Note: the PDK is modified. The flow below ran on ASAP7 with modified .lib files, in which the cells' delays, pin capacitances and power were randomly rescaled. The results are therefore not those of the original ASAP7. The other PDK files (.lef, .gds, wire RC) are unchanged.

**src/rtl/fetch_pkg.sv**
```systemverilog
// fetch_pkg: shared defaults and queue-entry helpers for the fetch stage.
// Holds default widths, the reset PC, the default-width entry layout and
// a helper that gives the packed entry width for any parameterisation.
package fetch_pkg;
    localparam int ADDR_W_DEF  = 16;
    localparam int INSTR_W_DEF = 16;
    localparam int PC_STEP_DEF = 2;
    localparam int DEPTH_DEF   = 4;
    localparam logic [ADDR_W_DEF-1:0] RESET_PC_DEF = '0;

    // Entry layout: instruction in the upper bits, next-PC in the lower bits.
    typedef struct packed {
        logic [INSTR_W_DEF-1:0] instr;
        logic [ADDR_W_DEF-1:0]  pc_next;
    } entry_t;

    function automatic int entry_w(input int instr_w, input int addr_w);
        return instr_w + addr_w;
    endfunction
endpackage

```
**src/rtl/fetch_queue.sv**
```systemverilog
// fetch_queue: synchronous FIFO of DEPTH entries with a combinational head read.
// Ports: clock, reset (sync, active-high), clear (drops all entries),
//        push/wdata (enqueue), pop (dequeue head), head (current head entry),
//        count (occupancy after the edge).
// The caller never pushes into a full queue unless it pops in the same cycle.
module fetch_queue
    import fetch_pkg::*;
#(
    parameter int W     = entry_w(INSTR_W_DEF, ADDR_W_DEF),
    parameter int DEPTH = DEPTH_DEF,
    localparam int PW   = $clog2(DEPTH),
    localparam int CW   = PW + 1
) (
    input  logic          clock,
    input  logic          reset,
    input  logic          clear,
    input  logic          push,
    input  logic          pop,
    input  logic [W-1:0]  wdata,
    output logic [W-1:0]  head,
    output logic [CW-1:0] count
);
    logic [W-1:0]  mem [DEPTH];
    logic [PW-1:0] rptr, wptr;

    always_ff @(posedge clock) begin
        if (push) mem[wptr] <= wdata;
    end

    // Pointers wrap naturally because DEPTH is a power of two.
    always_ff @(posedge clock) begin
        if (reset || clear) begin
            rptr  <= '0;
            wptr  <= '0;
            count <= '0;
        end else begin
            if (push) wptr <= wptr + PW'(1);
            if (pop)  rptr <= rptr + PW'(1);
            count <= count + CW'(push) - CW'(pop);
        end
    end

    assign head = mem[rptr];
endmodule

```
**src/rtl/fetch_unit.sv**
```systemverilog
// fetch_unit: PC register, instruction request logic and prefetch queue feeding decode.
// Ports: clock, reset (sync, active-high);
//        imem_addr/imem_req/imem_ready/imem_rdata (instruction memory handshake);
//        redirect/redirect_addr (flush and reload PC), halt (stop new fetches);
//        out_valid/out_instr/out_pc_next/out_ready (decode handshake);
//        count (queue occupancy).
module fetch_unit
    import fetch_pkg::*;
#(
    parameter int ADDR_W  = ADDR_W_DEF,
    parameter int INSTR_W = INSTR_W_DEF,
    parameter int PC_STEP = PC_STEP_DEF,
    parameter int DEPTH   = DEPTH_DEF,
    parameter logic [ADDR_W-1:0] RESET_PC = '0,
    localparam int CW     = $clog2(DEPTH) + 1,
    localparam int EW     = entry_w(INSTR_W, ADDR_W)
) (
    input  logic               clock,
    input  logic               reset,
    output logic [ADDR_W-1:0]  imem_addr,
    output logic               imem_req,
    input  logic               imem_ready,
    input  logic [INSTR_W-1:0] imem_rdata,
    input  logic               redirect,
    input  logic [ADDR_W-1:0]  redirect_addr,
    input  logic               halt,
    output logic               out_valid,
    output logic [INSTR_W-1:0] out_instr,
    output logic [ADDR_W-1:0]  out_pc_next,
    input  logic               out_ready,
    output logic [CW-1:0]      count
);
    logic [ADDR_W-1:0] fetch_pc, pc_inc;
    logic [EW-1:0]     head;
    logic              push, pop, empty, full;

    assign pc_inc    = fetch_pc + ADDR_W'(PC_STEP);
    assign empty     = count == '0;
    assign full      = count == CW'(DEPTH);
    // Redirect hides the head so a stale instruction is never consumed.
    assign out_valid = !empty && !redirect;
    assign pop       = out_valid && out_ready;
    // A pop frees a slot in the same cycle, so a full queue can still accept.
    assign imem_req  = !reset && !halt && !redirect && (!full || pop);
    assign push      = imem_req && imem_ready;
    assign imem_addr = fetch_pc;

    assign out_instr   = empty ? '0 : head[EW-1:ADDR_W];
    assign out_pc_next = empty ? '0 : head[ADDR_W-1:0];

    always_ff @(posedge clock) begin
        if (reset)         fetch_pc <= RESET_PC;
        else if (redirect) fetch_pc <= redirect_addr;
        else if (push)     fetch_pc <= pc_inc;
    end

    fetch_queue #(.W(EW), .DEPTH(DEPTH)) queue (
        .clock (clock),
        .reset (reset),
        .clear (redirect),
        .push  (push),
        .pop   (pop),
        .wdata ({imem_rdata, pc_inc}),
        .head  (head),
        .count (count)
    );
endmodule

```
**config.mk**
```make
export PLATFORM = asap7
export DESIGN_NAME = fetch_unit
export DESIGN_NICKNAME = d
export VERILOG_FILES = /design/src/rtl/fetch_pkg.sv /design/src/rtl/fetch_queue.sv /design/src/rtl/fetch_unit.sv
export SDC_FILE = /design/constraint.sdc
export NUM_CORES = 1
export LEC_CHECK = 0
export ABC_AREA = 1
export BUFFER_PORTS_ARGS = -buffer_cell BUFx2_ASAP7_75t_R
export CORE_MARGIN = 2
export CORE_UTILIZATION = 35
export CORNER = WC
export CTS_CLUSTER_DIAMETER = 10
export CTS_CLUSTER_SIZE = 40
export DETAILED_ROUTE_END_ITERATION = 8
export PLACE_DENSITY = 0.59
export SLEW_MARGIN = 20
export SYNTH_ARGS = -nofsm -noshare
export SYNTH_HDL_FRONTEND = slang
export SYNTH_SLANG_ARGS = --single-unit
export WC_NLDM_LIB_FILES = /design/modified/asap7sc7p5t_AO_RVT_SS_nldm_211120.lib /design/modified/asap7sc7p5t_INVBUF_RVT_SS_nldm_220122.lib /design/modified/asap7sc7p5t_OA_RVT_SS_nldm_211120.lib /design/modified/asap7sc7p5t_SIMPLE_RVT_SS_nldm_211120.lib /design/modified/asap7sc7p5t_SEQ_RVT_SS_nldm_220123.lib
```
**constraint.sdc**
```tcl
# times in ps, capacitances in fF
create_clock -name clock -period 430 [get_ports clock]
set_input_delay 64.5 -clock clock [delete_from_list [all_inputs] [get_ports clock]]
set_output_delay 64.5 -clock clock [all_outputs]
set_load 2 [all_outputs]
```
**asap7_excerpts/config.mk**
```make
# From asap7/config.mk (excerpt)
# A value set with ?= is a default, which the design's own settings replace.
export DONT_USE_CELLS          = *x1p*_ASAP7* *xp*_ASAP7*
export DONT_USE_CELLS          += SDF* ICG*
export PLACE_DENSITY ?= 0.60
export MIN_ROUTING_LAYER       ?= M2
export MIN_CLK_ROUTING_LAYER   ?= M4
export MAX_ROUTING_LAYER       ?= M7
```
**asap7_excerpts/tech.lef**
```lef
# From asap7/lef/asap7_tech_1x_201209.lef (excerpt)
LAYER M1
  TYPE ROUTING ;
  DIRECTION VERTICAL ;
  PITCH 0.036 ;
  WIDTH 0.018 ;
END M1
LAYER M2
  TYPE ROUTING ;
  DIRECTION HORIZONTAL ;
  WIDTH 0.018 ;
  PITCH 0.045 0.036 ;
END M2
LAYER M3
  TYPE ROUTING ;
  DIRECTION VERTICAL ;
  PITCH 0.036 ;
  WIDTH 0.018 ;
END M3
LAYER M4
  TYPE ROUTING ;
  DIRECTION HORIZONTAL ;
  PITCH 0.048 ;
  WIDTH 0.024 ;
END M4
LAYER M5
  TYPE ROUTING ;
  DIRECTION VERTICAL ;
  PITCH 0.048 ;
  WIDTH 0.024 ;
END M5
LAYER M6
  TYPE ROUTING ;
  DIRECTION HORIZONTAL ;
  PITCH 0.064 ;
  WIDTH 0.032 ;
END M6
LAYER M7
  TYPE ROUTING ;
  DIRECTION VERTICAL ;
  PITCH 0.064 ;
  WIDTH 0.032 ;
  TYPE ROUTING ;
  DIRECTION VERTICAL ;
END M7
# From asap7/lef/asap7sc7p5t_28_R_1x_220121a.lef (excerpt)
SITE asap7sc7p5t
  CLASS CORE ;
  SIZE 0.054 BY 0.270 ;
END asap7sc7p5t
```
**asap7_excerpts/setRC.tcl**
```tcl
# From asap7/setRC.tcl (excerpt)
# Resistance in kohm and capacitance in fF, per um of wire. Final timing uses extracted values instead.
set_layer_rc -layer M2 -resistance 4.62311E-02 -capacitance 1.84542E-01
set_layer_rc -layer M3 -resistance 3.63251E-02 -capacitance 1.53955E-01
set_layer_rc -layer M4 -resistance 2.03083E-02 -capacitance 1.89434E-01
set_layer_rc -layer M5 -resistance 1.93005E-02 -capacitance 1.71593E-01
set_layer_rc -layer M6 -resistance 1.18619E-02 -capacitance 1.76146E-01
set_layer_rc -layer M7 -resistance 1.25311E-02 -capacitance 1.47030E-01
set_wire_rc -signal -resistance 3.23151E-02 -capacitance 1.73323E-01
set_wire_rc -clock -resistance 5.13971E-02 -capacitance 1.44549E-01
```
**asap7_excerpts/modified/cells.lib**
```liberty
/* modified .lib (not the original values) */
/* Excerpt of the modified library that the flow read. It holds, for a selection of cell families,
   the type with the most instances after synthesis (run 1). It also covers part of the worst setup
   path after synthesis (run 1). Some of that path's arcs have their delay table, with only the
   index points near the path's slews and loads. Of an arc's conditions, only those that set its
   delay on the path are kept. Further tables are examples, with their first few index points only.
   Units and nominal conditions, the same in each file, are given once. Everything else is left out.
   */
/* /design/modified/asap7sc7p5t_AO_RVT_SS_nldm_211120.lib (modified) */
library (asap7sc7p5t_AO_RVT_SS_nldm_211120) {
  delay_model : table_lookup;
  capacitive_load_unit (1,ff);
  leakage_power_unit : "1pW";
  time_unit : "1ps";
  voltage_unit : "1V";
  nom_voltage : 0.63;
  lu_table_template (delay_template_7x7_x1) {
    variable_1 : input_net_transition;
    variable_2 : total_output_net_capacitance;
  }
  power_lut_template (power_template_7x7_x1) {
    variable_1 : input_transition_time;
    variable_2 : total_output_net_capacitance;
  }
  cell (AO21x1_ASAP7_75t_R) {
    area : 0.08748;
    leakage_power () {
      value : 2026.37;
    }
    pin (Y) {
      direction : output;
      function : "(A1 * A2) + (B)";
      max_capacitance : 46.08;
      timing () {
        related_pin : "A1";
        timing_sense : positive_unate;
        timing_type : combinational;
        cell_rise (delay_template_7x7_x1) {
          index_1 ("5, 10");
          index_2 ("0.72, 1.44");
          values ( \
            "15.4542, 18.7427", \
            "16.245, 19.5355" \
          );
        }
      }
      internal_power () {
        related_pin : "B";
        when : "(!A1 * !A2)";
        rise_power (power_template_7x7_x1) {
          index_1 ("5, 10, 20");
          index_2 ("0.72, 1.44, 2.88");
          values ( \
            "0.0949525, 0.0980674, 0.100448", \
            "0.0922021, 0.0954375, 0.0980429", \
            "0.087145, 0.0900077, 0.0932492" \
          );
        }
      }
    }
    pin (A1) {
      direction : input;
      capacitance : 0.478491;
      rise_capacitance : 0.478491;
      fall_capacitance : 0.471566;
    }
    pin (A2) {
      direction : input;
      capacitance : 0.491274;
      rise_capacitance : 0.491053;
      fall_capacitance : 0.491274;
    }
    pin (B) {
      direction : input;
      capacitance : 0.492101;
      rise_capacitance : 0.488567;
      fall_capacitance : 0.492101;
    }
  }
}
/* /design/modified/asap7sc7p5t_INVBUF_RVT_SS_nldm_220122.lib (modified) */
library (asap7sc7p5t_INVBUF_RVT_SS_nldm_211120) {
  lu_table_template (delay_template_7x7_x1) {
    variable_1 : input_net_transition;
    variable_2 : total_output_net_capacitance;
  }
  cell (BUFx2_ASAP7_75t_R) {
    area : 0.0729;
    leakage_power () {
      value : 1546.44;
    }
    pin (Y) {
      direction : output;
      function : "A";
      max_capacitance : 92.16;
    }
    pin (A) {
      direction : input;
      capacitance : 0.481175;
      rise_capacitance : 0.481175;
      fall_capacitance : 0.481056;
    }
  }
  cell (BUFx3_ASAP7_75t_R) {
    area : 0.08748;
    pin (Y) {
      direction : output;
      function : "A";
      max_capacitance : 92.16;
      timing () {
        related_pin : "A";
        timing_sense : positive_unate;
        timing_type : combinational;
        cell_rise (delay_template_7x7_x1) {
          index_1 ("20, 40");
          index_2 ("5.76, 11.52");
          values ( \
            "32.6876, 43.6918", \
            "38.5326, 49.529" \
          );
        }
      }
    }
    pin (A) {
      direction : input;
      capacitance : 0.558322;
      rise_capacitance : 0.558273;
      fall_capacitance : 0.558322;
    }
  }
  cell (INVx1_ASAP7_75t_R) {
    area : 0.04374;
    leakage_power () {
      value : 537.44;
    }
    pin (Y) {
      direction : output;
      function : "!A";
      max_capacitance : 46.08;
      timing () {
        related_pin : "A";
        timing_sense : negative_unate;
        timing_type : combinational;
        cell_rise (delay_template_7x7_x1) {
          index_1 ("10, 20");
          index_2 ("0.72, 1.44");
          values ( \
            "7.72563, 10.8406", \
            "10.0386, 13.219" \
          );
        }
      }
    }
    pin (A) {
      direction : input;
      capacitance : 0.61928;
      rise_capacitance : 0.61928;
      fall_capacitance : 0.61858;
    }
  }
}
/* /design/modified/asap7sc7p5t_OA_RVT_SS_nldm_211120.lib (modified) */
library (asap7sc7p5t_OA_RVT_SS_nldm_211120) {
  lu_table_template (delay_template_7x7_x1) {
    variable_1 : input_net_transition;
    variable_2 : total_output_net_capacitance;
  }
  power_lut_template (power_template_7x7_x1) {
    variable_1 : input_transition_time;
    variable_2 : total_output_net_capacitance;
  }
  cell (OAI21x1_ASAP7_75t_R) {
    area : 0.11664;
    leakage_power () {
      value : 1431.91;
    }
    pin (Y) {
      direction : output;
      function : "(!A1 * !A2) + (!B)";
      max_capacitance : 46.08;
      timing () {
        related_pin : "A1";
        timing_sense : negative_unate;
        timing_type : combinational;
        cell_rise (delay_template_7x7_x1) {
          index_1 ("5, 10, 20");
          index_2 ("0.72, 1.44");
          values ( \
            "9.52062, 12.4666", \
            "10.4094, 13.3414", \
            "12.3155, 15.2549" \
          );
        }
      }
      internal_power () {
        related_pin : "B";
        when : "(!A1 * A2)";
        rise_power (power_template_7x7_x1) {
          index_1 ("5, 10, 20");
          index_2 ("0.72, 1.44");
          values ( \
            "0.275932, 0.279384", \
            "0.271027, 0.274472", \
            "0.264413, 0.269053" \
          );
        }
      }
    }
    pin (A1) {
      direction : input;
      capacitance : 0.894569;
      rise_capacitance : 0.894569;
      fall_capacitance : 0.886078;
    }
    pin (A2) {
      direction : input;
      capacitance : 0.760699;
      rise_capacitance : 0.760699;
      fall_capacitance : 0.759074;
    }
    pin (B) {
      direction : input;
      capacitance : 1.01578;
      rise_capacitance : 1.01498;
      fall_capacitance : 1.01578;
    }
  }
}
/* /design/modified/asap7sc7p5t_SIMPLE_RVT_SS_nldm_211120.lib (modified) */
library (asap7sc7p5t_SIMPLE_RVT_SS_nldm_211120) {
  lu_table_template (delay_template_7x7_x1) {
    variable_1 : input_net_transition;
    variable_2 : total_output_net_capacitance;
  }
  cell (AND3x1_ASAP7_75t_R) {
    area : 0.08748;
    leakage_power () {
      value : 1145.93;
    }
    pin (Y) {
      direction : output;
      function : "(A * B * C)";
      max_capacitance : 46.08;
      timing () {
        related_pin : "C";
        timing_sense : positive_unate;
        timing_type : combinational;
        cell_fall (delay_template_7x7_x1) {
          index_1 ("20, 40, 80");
          index_2 ("0.72, 1.44");
          values ( \
            "17.9126, 20.5538", \
            "22.1562, 24.8175", \
            "27.9665, 30.8035" \
          );
        }
      }
    }
    pin (A) {
      direction : input;
      capacitance : 0.416988;
      rise_capacitance : 0.415755;
      fall_capacitance : 0.416988;
    }
    pin (B) {
      direction : input;
      capacitance : 0.388461;
      rise_capacitance : 0.388461;
      fall_capacitance : 0.381508;
    }
    pin (C) {
      direction : input;
      capacitance : 0.387861;
      rise_capacitance : 0.387861;
      fall_capacitance : 0.379564;
    }
  }
  cell (FAx1_ASAP7_75t_R) {
    area : 0.20412;
    leakage_power () {
      value : 3161.48;
    }
    pin (CON) {
      direction : output;
      function : "(!A * !B) + (!A * !CI) + (!B * !CI)";
      max_capacitance : 46.08;
      timing () {
        related_pin : "CI";
        timing_sense : negative_unate;
        timing_type : combinational;
        when : "(A * !B)";
        cell_fall (delay_template_7x7_x1) {
          index_1 ("5, 10, 20, 40");
          index_2 ("0.72, 1.44");
          values ( \
            "13.5948, 18.0173", \
            "14.7009, 19.1414", \
            "16.9193, 21.3294", \
            "21.5423, 26.0158" \
          );
        }
      }
    }
    pin (SN) {
      direction : output;
      function : "(A * B * !CI) + (A * !B * CI) + (!A * B * CI) + (!A * !B * !CI)";
      max_capacitance : 46.08;
    }
    pin (A) {
      direction : input;
      capacitance : 1.73186;
      rise_capacitance : 1.73186;
      fall_capacitance : 1.72846;
    }
    pin (B) {
      direction : input;
      capacitance : 1.89496;
      rise_capacitance : 1.89391;
      fall_capacitance : 1.89496;
    }
    pin (CI) {
      direction : input;
      capacitance : 1.43798;
      rise_capacitance : 1.43325;
      fall_capacitance : 1.43798;
    }
  }
  cell (NAND2x1_ASAP7_75t_R) {
    area : 0.08748;
    leakage_power () {
      value : 652.736;
    }
    pin (Y) {
      direction : output;
      function : "(!A) + (!B)";
      max_capacitance : 46.08;
    }
    pin (A) {
      direction : input;
      capacitance : 0.832409;
      rise_capacitance : 0.832409;
      fall_capacitance : 0.803178;
    }
    pin (B) {
      direction : input;
      capacitance : 0.832;
      rise_capacitance : 0.831917;
      fall_capacitance : 0.832;
    }
  }
  cell (NAND2x2_ASAP7_75t_R) {
    area : 0.1458;
    pin (Y) {
      direction : output;
      function : "(!A) + (!B)";
      max_capacitance : 92.16;
      timing () {
        related_pin : "B";
        timing_sense : negative_unate;
        timing_type : combinational;
        cell_fall (delay_template_7x7_x1) {
          index_1 ("20, 40, 80");
          index_2 ("2.88, 5.76");
          values ( \
            "13.124, 17.9261", \
            "17.1462, 23.0576", \
            "22.3484, 30.4354" \
          );
        }
      }
    }
    pin (A) {
      direction : input;
      capacitance : 1.6121;
      rise_capacitance : 1.6121;
      fall_capacitance : 1.5573;
    }
    pin (B) {
      direction : input;
      capacitance : 1.71985;
      rise_capacitance : 1.71985;
      fall_capacitance : 1.71778;
    }
  }
  cell (NOR2x1_ASAP7_75t_R) {
    area : 0.08748;
    leakage_power () {
      value : 1014.4;
    }
    pin (Y) {
      direction : output;
      function : "(!A * !B)";
      max_capacitance : 46.08;
    }
    pin (A) {
      direction : input;
      capacitance : 0.883793;
      rise_capacitance : 0.858306;
      fall_capacitance : 0.883793;
    }
    pin (B) {
      direction : input;
      capacitance : 0.898315;
      rise_capacitance : 0.898315;
      fall_capacitance : 0.896695;
    }
  }
  cell (NOR2x2_ASAP7_75t_R) {
    area : 0.1458;
    pin (Y) {
      direction : output;
      function : "(!A * !B)";
      max_capacitance : 92.16;
      timing () {
        related_pin : "B";
        timing_sense : negative_unate;
        timing_type : combinational;
        cell_rise (delay_template_7x7_x1) {
          index_1 ("5, 10, 20");
          index_2 ("2.88, 5.76");
          values ( \
            "14.7104, 22.6972", \
            "15.9829, 24.0164", \
            "18.4731, 26.5039" \
          );
        }
      }
    }
    pin (A) {
      direction : input;
      capacitance : 1.70152;
      rise_capacitance : 1.65303;
      fall_capacitance : 1.70152;
    }
    pin (B) {
      direction : input;
      capacitance : 1.81159;
      rise_capacitance : 1.81159;
      fall_capacitance : 1.80922;
    }
  }
  cell (OR2x2_ASAP7_75t_R) {
    area : 0.08748;
    leakage_power () {
      value : 2006.1;
    }
    pin (Y) {
      direction : output;
      function : "(A) + (B)";
      max_capacitance : 92.16;
      timing () {
        related_pin : "A";
        timing_sense : positive_unate;
        timing_type : combinational;
        cell_rise (delay_template_7x7_x1) {
          index_1 ("5, 10, 20");
          index_2 ("1.44, 2.88, 5.76");
          values ( \
            "16.4329, 19.7755, 25.8254", \
            "17.6192, 20.9586, 27.0275", \
            "19.8668, 23.1977, 29.252" \
          );
        }
      }
    }
    pin (A) {
      direction : input;
      capacitance : 0.501416;
      rise_capacitance : 0.492522;
      fall_capacitance : 0.501416;
    }
    pin (B) {
      direction : input;
      capacitance : 0.51603;
      rise_capacitance : 0.51603;
      fall_capacitance : 0.514964;
    }
  }
  cell (XOR2x2_ASAP7_75t_R) {
    area : 0.16038;
    leakage_power () {
      value : 3949.84;
    }
    pin (Y) {
      direction : output;
      function : "(A * !B) + (!A * B)";
      max_capacitance : 92.16;
      timing () {
        related_pin : "B";
        timing_sense : negative_unate;
        timing_type : combinational;
        when : "A";
        cell_rise (delay_template_7x7_x1) {
          index_1 ("10, 20, 40");
          index_2 ("1.44, 2.88");
          values ( \
            "48.2689, 54.0677", \
            "51.6929, 57.4966", \
            "58.1353, 63.9229" \
          );
        }
      }
    }
    pin (A) {
      direction : input;
      capacitance : 0.948926;
      rise_capacitance : 0.877528;
      fall_capacitance : 0.948926;
    }
    pin (B) {
      direction : input;
      capacitance : 1.00929;
      rise_capacitance : 1.00929;
      fall_capacitance : 1.00033;
    }
  }
}
/* /design/modified/asap7sc7p5t_SEQ_RVT_SS_nldm_220123.lib (modified) */
library (asap7sc7p5t_SEQ_RVT_SS_nldm_220123) {
  lu_table_template (delay_template_7x7) {
    variable_1 : input_net_transition;
    variable_2 : total_output_net_capacitance;
  }
  power_lut_template (passive_power_template_7x1) {
    variable_1 : input_transition_time;
  }
  cell (DFFHQNx1_ASAP7_75t_R) {
    area : 0.2916;
    leakage_power () {
      value : 2990.83;
    }
    pin (QN) {
      direction : output;
      function : "IQN";
      max_capacitance : 46.08;
      timing () {
        related_pin : "CLK";
        timing_sense : non_unate;
        timing_type : rising_edge;
        cell_fall (delay_template_7x7) {
          index_1 ("5, 10");
          index_2 ("1.44, 2.88, 5.76");
          values ( \
            "72.6164, 84.9096, 102.807", \
            "74.3165, 86.622, 104.524" \
          );
        }
      }
    }
    pin (CLK) {
      direction : input;
      capacitance : 0.35731;
      rise_capacitance : 0.357254;
      fall_capacitance : 0.35731;
      internal_power () {
        when : "(!D * !QN)";
        fall_power (passive_power_template_7x1) {
          index_1 ("5, 10, 20");
          values ( \
            "0.564128, 0.561499, 0.556377" \
          );
        }
      }
    }
    pin (D) {
      direction : input;
      capacitance : 0.419781;
      rise_capacitance : 0.419781;
      fall_capacitance : 0.414926;
    }
    ff (IQN,IQNN) {
      clocked_on : "CLK";
      next_state : "!D";
    }
  }
}
```
Results with the modified .lib:
## The excerpt's cells in the synthesized netlist (run 1)

Instances and area:

| cell type | number | area of all instances (um^2) |
|---|---|---|
| AO21x1 | 189 | 16.534 |
| DFFHQNx1 | 153 | 44.615 |
| OAI21x1 | 139 | 16.213 |
| NAND2x1 | 79 | 6.911 |
| BUFx2 | 42 | 3.062 |
| INVx1 | 33 | 1.443 |
| AND3x1 | 19 | 1.662 |
| NAND2x2 | 11 | 1.604 |
| NOR2x1 | 11 | 0.962 |
| XOR2x2 | 9 | 1.443 |
| BUFx3 | 6 | 0.525 |
| NOR2x2 | 2 | 0.292 |
| FAx1 | 1 | 0.204 |
| OR2x2 | 1 | 0.087 |
| types not in the excerpt (13) | 115 | 13.938 |
| all cells | 810 | 109.496 |

## Slew, load and delay along the worst setup path after synthesis (run 1)

Ideal clock, no wire load.

- Path kind: reg-to-reg
- Launch clock arrival: 0.0 ps

Arc by arc:

| cell type | arc | transitions | input slew (ps) | fanout | load (fF) | arc delay (ps) |
|---|---|---|---|---|---|---|
| DFFHQNx1 | CLK -> QN | rise -> fall | 0.0 | 5 | 4.10 | 90.8 |
| AND3x1 | C -> Y | fall -> fall | 62.3 | 1 | 1.06 | 26.7 |
| BUFx6f | A -> Y | fall -> fall | 11.2 | 6 | 5.23 | 24.8 |
| NOR2x2 | B -> Y | fall -> rise | 14.0 | 3 | 4.14 | 20.5 |
| NAND2x2 | B -> Y | rise -> fall | 31.5 | 7 | 5.40 | 20.2 |
| AND3x4 | A -> Y | fall -> fall | 25.1 | 2 | 2.43 | 26.9 |
| INVx1 | A -> Y | fall -> rise | 11.5 | 1 | 0.42 | 6.8 |
| AND3x1 | A -> Y | rise -> rise | 7.1 | 5 | 2.48 | 30.0 |
| BUFx3 | A -> Y | rise -> rise | 28.7 | 10 | 5.92 | 35.5 |
| NAND2x1 | B -> Y | rise -> fall | 29.8 | 2 | 1.04 | 13.1 |
| INVx1 | A -> Y | fall -> rise | 14.4 | 1 | 1.43 | 11.9 |
| FAx1 | CI -> CON | rise -> fall | 16.5 | 1 | 1.00 | 17.9 |
| XOR2x2 | B -> Y | fall -> rise | 31.8 | 1 | 0.37 | 51.2 |
| AND2x2 | B -> Y | rise -> rise | 12.8 | 1 | 0.42 | 17.2 |

- Arrival: 393.4 ps
- Required time: 404.8 ps
- Setup slack: 11.3 ps

Results with the modified .lib:
==> results.md, run 1 <==
* Fin util at about two fifths
* Worst slew pin tran at 148.8 ps
* Synthesized flop and latch total at 153
* Synthesized Nets at 849
* Largest cells by area after synthesis: DFFHQNx1, AO21x1, OAI21x1
* CTS tree: built
* Hold WC Path Type: in2reg
* Clock-pin slew on the worst setup and hold paths at approximately 20 ps
* Horiz. Die Dim at about 22 um
* Worst setup SP type: register
* Share of layout cells above drive strength 1 at 26.65%
* Clk pwr share at approximately two fifths
* WP data arrival at 358 ps
* Min-Delay Path Depth at 3
* Final Hold Fails at 0
* Core Rows at 64
* Slew Limit Headroom at 53.51%
* Vias at 7591
* Post-synth top area cell: DFFHQNx1
* Slew Viols, Final at 0
* Comb power frac at 11.3%
* Antenna cells at 0
* Drt drc at 0
* Fin crit period at 422.8 ps
* WL final at about 2500 um
* RSZ-0062 raised after global routing: true
* NumNets Final at 968
* DR vias/cell at 7.094
* Critical Path End: out_instr[7]
* Final setup vio count at 0
* Switching Fraction at 17.97%
* Post-route clock period utilization at 98.32%
* Crit end category: primary output
* Crit Path Category: reg2out
* Peak supply drop at 3.600 mV
* Die Height at around 22 um
* Grt ovf at 0
* Core ar. at 304.2 um^2
* Total Routing Usage GR at 6.163%
* Synthesized cell area at 109.5 um^2
* Worst-Skew Late Latency at 106 ps
* Vias in the first global route at 6776
* Pint at slightly above 800 uW
* Critical path peak fanout at 8
* CTS Sinks at around 150
* Drt pass-1 iters at 6
* Mean routed wirelength per cell at 2.315 um
* Die footprint at 470.3 um^2
* Synth top area share at 40.75%
* Area Overhead vs Synth at 16.26%
* Max Clock Skew at 8.196 ps
* ANT nets after route at 0
* First-pass GRT wire length at 3723 um
* Final HPWL DP at 1613 um
* P_leak at 1.620 uW
* P_sw at 178.1 uW
* Reg2Reg Setup Slack at 72 ps
* Root Driver: BUFx4
* Max Clock Freq at 2365 MHz
* Number of synthesis warnings at 1
* Pin count of the biggest net entering global routing at between 60 and 70
* Post-synth cell types at 27
* CP Data Required Time at 366 ps
* # IOs at between 90 and 100
* Worst r2r dst: queue.count[2]
* Worst Reg-to-Reg Cells at 11
* Min Hold Slack at 6.547 ps
* Avg Synthesized Cell Area at 0.1352 um^2
* Sequential share of power at 48.1%
* GPL Wtd Cong at 0.5363
* Post-synthesis sequential area ratio at between 40% and 50%
* I/O Buffers at 90
* Reg2reg start: queue.count[2]
* Starting DRT DRC Count at 116
* Gate count of the mapped netlist at between 800 and 900
* Starting Density at a little over a third
* CTS Buffer Depth at 2
* Pwr per Cell Area at 7788 nW/um^2
* Status: complete, no violations
* CTS Buf Count at 17
* Max_cap viols at 0
* H-tree depth at 4
[logic make-up (layout without fill, tap and decap cells)]
logic type / after synthesis / in the layout / synth area share, %
AOI/OAI and AO/OA: 400 / 400 / 37.54
xor gates and xnor gates: 10 / 10 / 1.465
buffers and inverters: 103 / 235 / 7.776
DFF: 153 / 153 / 40.75
and+or+nand+nor: 143 / 143 / 12.29
adders and majority gates: 1 / 1 / 0.1864
[registers in the layout, indices dropped and copies added, names as in the netlist, named ones only]
register / cells
queue.mem: 128
imem_addr: 16
queue.count: 3
queue.rptr: 2
queue.wptr: 2
[layout by cell type, fill, tap and decap left out, drive strengths merged]
cell type,Yosys,layout
AND2,13,13
AND3,20,20
AND4,5,5
AO21,189,189
AOI21,63,63
AOI22,2,2
BUF,66,185
DFFHQN,153,153
FA,1,1
INV,37,50
NAND2,90,90
NOR2,13,13
OA21,7,7
OAI21,139,139
OR2,1,1
OR3,1,1
XNOR2,1,1
XOR2,9,9
[metrics by stage]
| step | TNS, ps | worst slack, ps | power (uW) | instances | area (um^2) |
|---|---|---|---|---|---|
| after floorplan | 0 | 11.35 | 571.6 | 810 | 109.5 |
| final | 0 | 7.208 | 991.4 | 1070 | 127.3 |
| after global routing | -113.2 | -7.185 | 1014 | 1070 | 127.3 |
| after detailed placement | 0 | 72.57 | 593.5 | 981 | 115.2 |
| after CTS | -3.556 | -1.361 | 994.5 | 1052 | 123.6 |
| after global placement | 0 | 79.73 | 593.1 | 981 | 115.2 |
[timing repair]
item,4_1_cts,5_1_grt
pin swaps,0,1
hold buffers,37,1
resized for setup,10,66
setup buffers,1,8
setup endpoints to repair,32,33
cloned,1,9
hold endpoints to repair,82,1
[worst min-delay path by stage]
| stage | slack [ps] | end | start |
|---|---|---|---|
| 2_1_floorplan | 62 | queue.mem[0][15] | queue.mem[0][15] |
| 3_3_place_gp | 63 | queue.mem[3][31] | queue.mem[3][31] |
| 3_5_place_dp | 63 | queue.mem[2][29] | queue.mem[2][29] |
| 4_1_cts | 2 | queue.wptr[0] | imem_ready |
| 5_1_grt | 1 | queue.wptr[0] | imem_ready |
| 6_report | 7 | queue.wptr[0] | imem_ready |
[synth_stat cells]
cell type  number
AOI21x1        63
BUFx12f         5
BUFx6f         12
AND4x1          5
INVx1          33
DFFHQNx1      153
BUFx3           6
NOR2x2          2
OR3x1           1
NAND2x1        79
XOR2x2          9
XNOR2x2         1
NAND2x2        11
OR2x2           1
INVx3           3
AND3x4          1
AND2x2         13
AO21x1        189
AND3x1         19
AOI22x1         2
BUFx4f          1
INVx4           1
OAI21x1       139
NOR2x1         11
OA21x2          7
BUFx2          42
FAx1            1
[power by group through the flow]
stage               clock network [uW]  logic (uW)  registers, uW
finish                             402         112            477
global route                       418         118            477
CTS                                406         111            477
detailed placement                   0         105            489
global placement                     0         104            489
floorplan                            0        84.4            487
[per-layer routing]
layer	vias up	share of wire (%)	wire [um]	GRT usage [%]
M1	3007	-	-	-
M3	299	46	1139	11.25
M4	57	7.6	189	2.441
M6	0	0	0	0
M2	4228	44	1090	14.86
M5	0	2.3	57	1.583
M7	-	0	0	0
[area by class of cell]
cell class                      count  area [um^2]
Fill cell                        1485        176.9
Multi-Input combinational cell    554        56.38
Sequential cell                   153        44.63
Timing Repair Buffer              163        15.09
Clock buffer                       22        4.564
Tap cell                          128        3.732
Inverter                           37        1.881
Clock inverter                     10       0.7582
Timing Repair inverter              3       0.2624
[worst max-delay path: stages (launching register included)]
cell	delay (ps)
DFFHQNx2	103
BUFx6f	38
BUFx6f	29
AO21x1	20
AO21x1	22
AOI21x1	11
BUFx3	27
Power figures use the tool's default switching activity.
==> run 2: changes to the inputs <==
--- a/config.mk
+++ b/config.mk
@@ -17,5 +17,7 @@
 export SLEW_MARGIN = 20
 export SYNTH_ARGS = -nofsm -noshare
 export SYNTH_HDL_FRONTEND = slang
+export SYNTH_HIERARCHICAL = 1
+export SYNTH_MINIMUM_KEEP_SIZE = 0
 export SYNTH_SLANG_ARGS = --single-unit
 export WC_NLDM_LIB_FILES = /design/modified/asap7sc7p5t_AO_RVT_SS_nldm_211120.lib /design/modified/asap7sc7p5t_INVBUF_RVT_SS_nldm_220122.lib /design/modified/asap7sc7p5t_OA_RVT_SS_nldm_211120.lib /design/modified/asap7sc7p5t_SIMPLE_RVT_SS_nldm_211120.lib /design/modified/asap7sc7p5t_SEQ_RVT_SS_nldm_220123.lib
Results with the modified .lib:
==> run 2 against run 1 <==
- synthesized area rose by 3.7%
- cell count rose by 3.2%
- sequential share of layout area fell by 1.3 points
- hold slack improved by 1.7 ps
- setup slack improved by 3.6 ps
- global-route usage fell by 0.56 points
- clock power rose by 7.2%
- wire length fell by 7.1%
- largest power group unchanged
==> results.md, run 2 <==
* Root Driver: BUFx4
* Vias at 7318 (-3.6%)
* # IOs at 91 (unchanged)
* CP Data Required Time at 366 ps (about the same)
* Total Routing Usage GR at 5.607% (-0.56 points)
* Most frequent cells in the layout: DFFHQNx1, NAND2x1, OAI21x1, AND2x2, BUFx2
* Ys async rst share at 0% (unchanged)
* Drt pass-1 iters at 3 (-3)
* Slew Viols, Final at 0 (unchanged)
* Number of synthesis warnings at 33 (+32)
* Slew Limit Headroom at 53.91% (+0.39 points)
* Die footprint at 484.6 um^2 (+3.0%)
* Gate count of the mapped netlist at 849 (+4.8%)
* Synthesized Nets at 888 (+4.6%)
* Critical path peak fanout at 8 (unchanged)
* Synthesized cell area at 113.6 um^2 (+3.7%)
* Max Clock Freq at 2385 MHz (+0.85%)
* I/O Buffers at 90 (unchanged)
* CTS Sinks at 153 (unchanged)
* Clock-pin slew on the worst setup and hold paths at 19 ps (about the same)
* P_sw at 172.7 uW (-3.1%)
* Final HPWL DP at 1523 um (-5.6%)
* Top_reg_cell synth: DFFHQNx1
* Clk pwr share at 42.6% (+2.0 points)
* Max Clock Skew at 7.051 ps (-1.146 ps)
* Post-synth cell types at 27 (unchanged)
* Pwr per Cell Area at 7639 nW/um^2 (-1.9%)
* Grt ovf at 0 (unchanged)
* Pin count of the biggest net entering global routing at 65 (-1.5%)
* Crit end category: primary output
* Number of flip-flops in the largest register at 128 (unchanged)
* Reg with most FFs: queue/mem
* Antenna cells at 0 (unchanged)
* Crit Path Category: reg2out
* GPL Wtd Cong at 0.5358 (about the same)
* Commonest non-fill, non-tap cell in the layout: DFFHQNx1
* Core Rows at 66 (+3.1%)
* Synthesized flop and latch total at 153 (unchanged)
* Switching Fraction at 17.08% (-0.89 points)
* Peak supply drop at 3.119 mV (-13%)
* Hold WC Path Type: in2reg
* Max_cap viols at 0 (unchanged)
* ANT nets after route at 0 (unchanged)
* Most numerous cell in the Yosys netlist: DFFHQNx1
* Comb power frac at 10.0% (-1.3 points)
* CTS Buffer Depth at 2 (unchanged)
* Reg2Reg Setup Slack at 73 ps (about the same)
* Worst setup SP type: register
* Fin crit period at 419.2 ps (-3.584 ps)
* Share of layout cells above drive strength 1 at 33.74% (+7.1 points)
* Mean routed wirelength per cell at 2.083 um (-10%)
* Drt drc at 0 (unchanged)
* H-tree depth at 4 (unchanged)
* Placed Cells at 1026 (+4.6%)
* Post-route clock period utilization at 97.49% (-0.83 points)
* Design area at 132.3 um^2 (+4.0%)
* NumNets Final at 998 (+3.1%)
* Die Height at 22.01 um (+1.5%)
* WL final at 2300 um (-7.1%)
* Sequential share of power at 47.4% (-0.7 points)
* Commonest cells post-synth: DFFHQNx1, NAND2x1, OAI21x1
* DR vias/cell at 6.629 (-6.6%)
* Avg Synthesized Cell Area at 0.1338 um^2 (-1.0%)
* Worst slew pin tran at 147.5 ps (-1.260 ps)
* CTS tree: built
* Worst-Skew Late Latency at 105 ps (about the same)
* Horiz. Die Dim at 22.01 um (+1.5%)
* CTS Buf Count at 17 (unchanged)
* Final Non-Filler Cells at 1104 (+3.2%)
* RSZ-0062 raised after global routing: true
* Largest cells by area after synthesis: DFFHQNx1, OAI21x1, NAND2x1
* Pint at 836.5 uW (+3.1%)
* Final Hold Fails at 0 (unchanged)
* WP data arrival at 355 ps (-4 ps)
* Status: complete, no violations
* First-pass GRT wire length at 3465 um (-6.9%)
* Post-synthesis sequential area ratio at 39.28% (-1.5 points)
* Starting Density at 35.55% (-0.44 points)
* P_leak at 1.704 uW (+5.2%)
* Final setup vio count at 0 (unchanged)
* Starting DRT DRC Count at 74 (-36%)
* Dpl cell area at 119.1 um^2 (+3.3%)
* Core ar. at 319.5 um^2 (+5.0%)
* Area Overhead vs Synth at 16.51%
* Post-synth top area cell: DFFHQNx1
* Synth top area share at 39.28% (-1.5 points)
* Vias in the first global route at 6715 (-0.90%)
## run 2: changes by cell type after synthesis, sizes merged, moves of 4 or more
cell / previous run / this run
AND2: 13 / 118
AND3: 20 / 14
AO21: 189 / 66
AOI21: 63 / 37
NAND2: 90 / 146
OA21: 7 / 3
OAI22: 0 / 32
OR2: 1 / 8
XOR2: 9 / 4
## run 2: layer usage
metal,share of wire (%),up-vias,GRT usage (%),routed length [um]
M7,0,-,0,0
M6,0,0,0,0
M5,2.3,0,1.520,53
M4,6.7,46,2.190,154
M3,46,244,10.42,1052
M2,45,4006,13.26,1038
M1,-,3022,-,-
## run 2: worst paths after layout
| check | from | end | cells after the start |
|---|---|---|---|
| worst max-delay path | register | out_pc_next[5] | 7 |
| worst min-delay path | imem_ready | queue/wptr[0] | 4 |
| worst max register to register | queue/count[0] | queue/count[1] | 11 |
| worst min register to register | queue/mem[2][6] | queue/mem[2][6] | 1 |
## run 2: stage by stage
| stage | TNS, ps | power (uW) | hold slack [ps] | util, % | setup slack, ps |
|---|---|---|---|---|---|
| 6_report | 0 | 1011 | 8.209 | 41.42 | 10.79 |
| 2_1_floorplan | 0 | 563.9 | 60.35 | - | 24.07 |
| 5_1_grt | -73.87 | 1034 | 2.307 | 41.42 | -5.447 |
| 4_1_cts | 0 | 1015 | 1.484 | 39.97 | 1.955 |
| 3_5_place_dp | 0 | 584.6 | 62.22 | 37.27 | 51.53 |
| 3_3_place_gp | 0 | 584.1 | 61.86 | 37.27 | 54.08 |
## run 2: critical path, cell delays in order (launching register included)
cell	delay, ps
DFFHQNx2	100
BUFx6f	39
INVx8	13
BUFx12f	23
AND2x2	19
OAI22x1	11
AND2x2	21
BUFx6f	21
## run 2: layout make-up
type	count	area (um^2)
multi-input combinational	598	60.80
timing repair buffer	152	15.47
sequential	153	44.64
inverter	35	1.691
clock inverter	9	0.6561
timing repair inverter	2	0.1895
clock buffer	23	5.030
fill	1562	187.1
tap	132	3.849
## run 2: logic make-up (layout without fill, tap and decap cells)
| logic type | count (synthesis) | count (layout) | share of synthesized area, % |
|---|---|---|---|
| AOI/OAI and AO/OA | 280 | 280 | 27.95 |
| xor gates and xnor gates | 4 | 4 | 0.5648 |
| adders and majority gates | 1 | 1 | 0.1797 |
| buffers and inverters | 98 | 221 | 7.497 |
| DFF | 153 | 153 | 39.28 |
| and+or+nand+nor | 313 | 313 | 24.53 |
## run 2: repair_timing
| action | CTS | global route |
|---|---|---|
| pin swaps | 0 | 2 |
| setup buffers | 1 | 3 |
| hold buffers | 35 | 0 |
| cloned | 0 | 7 |
| setup endpoints to repair | 33 | 32 |
| endpoints found under the hold margin | 80 | 0 |
| gates resized for setup | 13 | 102 |
## run 2: power groups by stage
stage               logic, uW  registers [uW]  clock network [uW]
floorplan                74.2             490                   0
global placement         93.0             491                   0
detailed placement       93.3             491                   0
CTS                      99.7             479                 437
global route              106             480                 447
finish                    101             479                 431
==> run 3: changes to the inputs <==
--- a/config.mk
+++ b/config.mk
@@ -6,14 +6,15 @@
 export NUM_CORES = 1
 export LEC_CHECK = 0
 export ABC_AREA = 1
-export BUFFER_PORTS_ARGS = -buffer_cell BUFx2_ASAP7_75t_R
+export BUFFER_PORTS_ARGS = -buffer_cell BUFx4_ASAP7_75t_R
 export CORE_MARGIN = 2
-export CORE_UTILIZATION = 35
+export CORE_UTILIZATION = 40
 export CORNER = WC
 export CTS_CLUSTER_DIAMETER = 10
 export CTS_CLUSTER_SIZE = 40
 export DETAILED_ROUTE_END_ITERATION = 8
-export PLACE_DENSITY = 0.59
+export GPL_ROUTABILITY_DRIVEN = 0
+export PLACE_DENSITY = 0.65
 export SLEW_MARGIN = 20
 export SYNTH_ARGS = -nofsm -noshare
 export SYNTH_HDL_FRONTEND = slang
Results with the modified .lib:
==> run 3 against run 2 <==
- sequential share of layout area increased by 0.37 points
- total power rose by 2.4%
- design area fell by 1.1%
- register-to-register slack got worse by 17 ps
- first-iteration DRC count is 68% higher
- count of clock-buffer cells in the layout up 1
- critical path type unchanged
- largest cell class unchanged
- highest routed layer unchanged
==> results.md, run 3 (synthesis gave the netlist of run 2 again) <==
* Final worst slack at 7.321 ps (-3.472 ps)
* Hold WC Path Type: in2reg
* Placed Cells at 1016 (-0.97%)
* Share of layout cells above drive strength 1 at 33.16% (-0.58 points)
* Core ar. at 276.6 um^2 (-13%)
* Mean routed wirelength per cell at 1.955 um (-6.2%)
* P_leak at 1.633 uW (-4.2%)
* Worst Reg-to-Reg Cells at 11 (unchanged)
* Drt pass-1 iters at 2 (-1)
* Number of flip-flops in the largest register at 128 (unchanged)
* Starting Density at 41.06% (+5.5 points)
* Pre-CTS setup slack at 30.68 ps (-20.86 ps)
* Commonest non-fill, non-tap cell in the layout: DFFHQNx1
* Final Hold Fails at 0 (unchanged)
* Die footprint at 434.7 um^2 (-10%)
* Slew Viols, Final at 0 (unchanged)
* Fin util at 47.32% (+5.9 points)
* Clock-pin slew on the worst setup and hold paths at 19 ps (about the same)
* CTS Buf Count at 17 (unchanged)
* Antenna cells at 0 (unchanged)
* Pin count of the biggest net entering global routing at 65 (unchanged)
* M2 wire length at 995 um (-4.1%)
* M3 wire len at 924 um (-12%)
* First-pass GRT wire length at 3438 um (-0.78%)
* NumNets Final at 988 (-1.0%)
* H-tree depth at 4 (unchanged)
* Starting DRT DRC Count at 124 (+68%)
* Final setup vio count at 0 (unchanged)
* Grt ovf at 0 (unchanged)
* Vias in the first global route at 6722 (+0.10%)
* CTS tree: built
* DR vias/cell at 6.613 (-0.23%)
* Peak supply drop at 2.931 mV (-6.0%)
* CTS Buffer Depth at 2 (unchanged)
* I/O Buffers at 90 (unchanged)
* Min Hold Slack at 15.86 ps (+7.654 ps)
* Most frequent cells in the layout: DFFHQNx1, NAND2x1, OAI21x1, AND2x2, BUFx4
* Worst setup SP type: register
* Die Height at 20.85 um (-5.3%)
* Horiz. Die Dim at 20.85 um (-5.3%)
* Area Overhead vs Synth at 15.25%
* Final HPWL DP at 1464 um (-3.9%)
* RSZ-0062 raised after global routing: true
* Slew Limit Headroom at 56.89% (+3.0 points)
* Crit Path Category: reg2out
* Reg with most FFs: queue/mem
* Core Rows at 61 (-7.6%)
* Fin crit period at 422.7 ps (+3.472 ps)
* CTS Sinks at 153 (unchanged)
* Max Clock Skew at 7.527 ps (+0.4767 ps)
* Vias at 7169 (-2.0%)
* Fillcell total at 1430 (-8.5%)
* Max Clock Freq at 2366 MHz (-0.82%)
* Drt drc at 0 (unchanged)
* Crit end category: primary output
* WL final at 2119 um (-7.9%)
* Critical path peak fanout at 64 (+56)
* Total Routing Usage GR at 6.065% (+0.46 points)
* Power, Total at 1035 uW (+2.4%)
* Root Driver: BUFx4
* Final Non-Filler Cells at 1084 (-1.8%)
* Worst-Skew Late Latency at 104 ps (about the same)
* Max_cap viols at 0 (unchanged)
* # IOs at 91 (unchanged)
* ANT nets after route at 0 (unchanged)
* Status: complete, no violations
* Pwr per Cell Area at 7909 nW/um^2 (+3.5%)
* Worst slew pin tran at 138.0 ps (-9.530 ps)
* M4 wire len at 164 um (+6.5%)
* WP data arrival at 358 ps (+3 ps)
* Post-route clock period utilization at 98.30% (+0.81 points)
* CP Data Required Time at 366 ps (about the same)
* Min-Delay Path Depth at 3 (-1)
[run 3: timing repair]
action | 4_1_cts | 5_1_grt
gates resized for setup | 16 | 9
endpoints found under the setup margin | 32 | 33
hold endpoints to repair | 72 | 8
setup buffers | 2 | 0
gates cloned | 1 | 0
hold buffers | 25 | 8
[run 3: metal layers]
layer / GRT usage (%) / share of wire [%] / vias up
M7: 0 / 0 / -
M6: 0 / 0 / 0
M5: 1.296 / 1.7 / 0
M4: 2.640 / 7.7 / 42
M3: 10.74 / 44 / 224
M2: 15.10 / 47 / 3901
M1: - / - / 3002
[run 3: power by group]
| part | switching (uW) | internal, uW |
|---|---|---|
| registers | 15.3 | 464 |
| logic | 38.0 | 66.0 |
| clock network | 115 | 336 |
[run 3: final timing paths]
check	start	to	slack (ps)
worst max-delay path	register	out_instr[0]	7
worst min-delay path	redirect_addr[0]	imem_addr[0]	16
worst max register to register	queue/count[0]	queue/count[1]	56
worst min register to register	queue/mem[1][24]	queue/mem[1][24]	62
[run 3: layout make-up]
class                      count  area (um^2)  area share (%)
clock inverter                 8       0.5978          0.4567
sequential                   153        44.64           34.11
clock buffer                  24        5.409           4.132
multi-input combinational    598        60.51           46.22
tap                          122        3.558           2.718
inverter                      35        1.648           1.259
timing repair inverter         1      0.08748         0.06683
timing repair buffer         143        14.45           11.04
[run 3: through the flow]
stage	area, um^2	TNS [ps]
finish	130.9	0
global route	130.9	-94.96
CTS	130.0	0
detailed placement	121.5	0
global placement	121.5	0
floorplan	113.6	0
[run 3: worst max-delay path, stage by stage (launching register included)]
cell,delay (ps)
DFFHQNx2,111
BUFx12f,46
AND2x2,28
OAI22x1,12
AND2x2,19
BUFx4,29
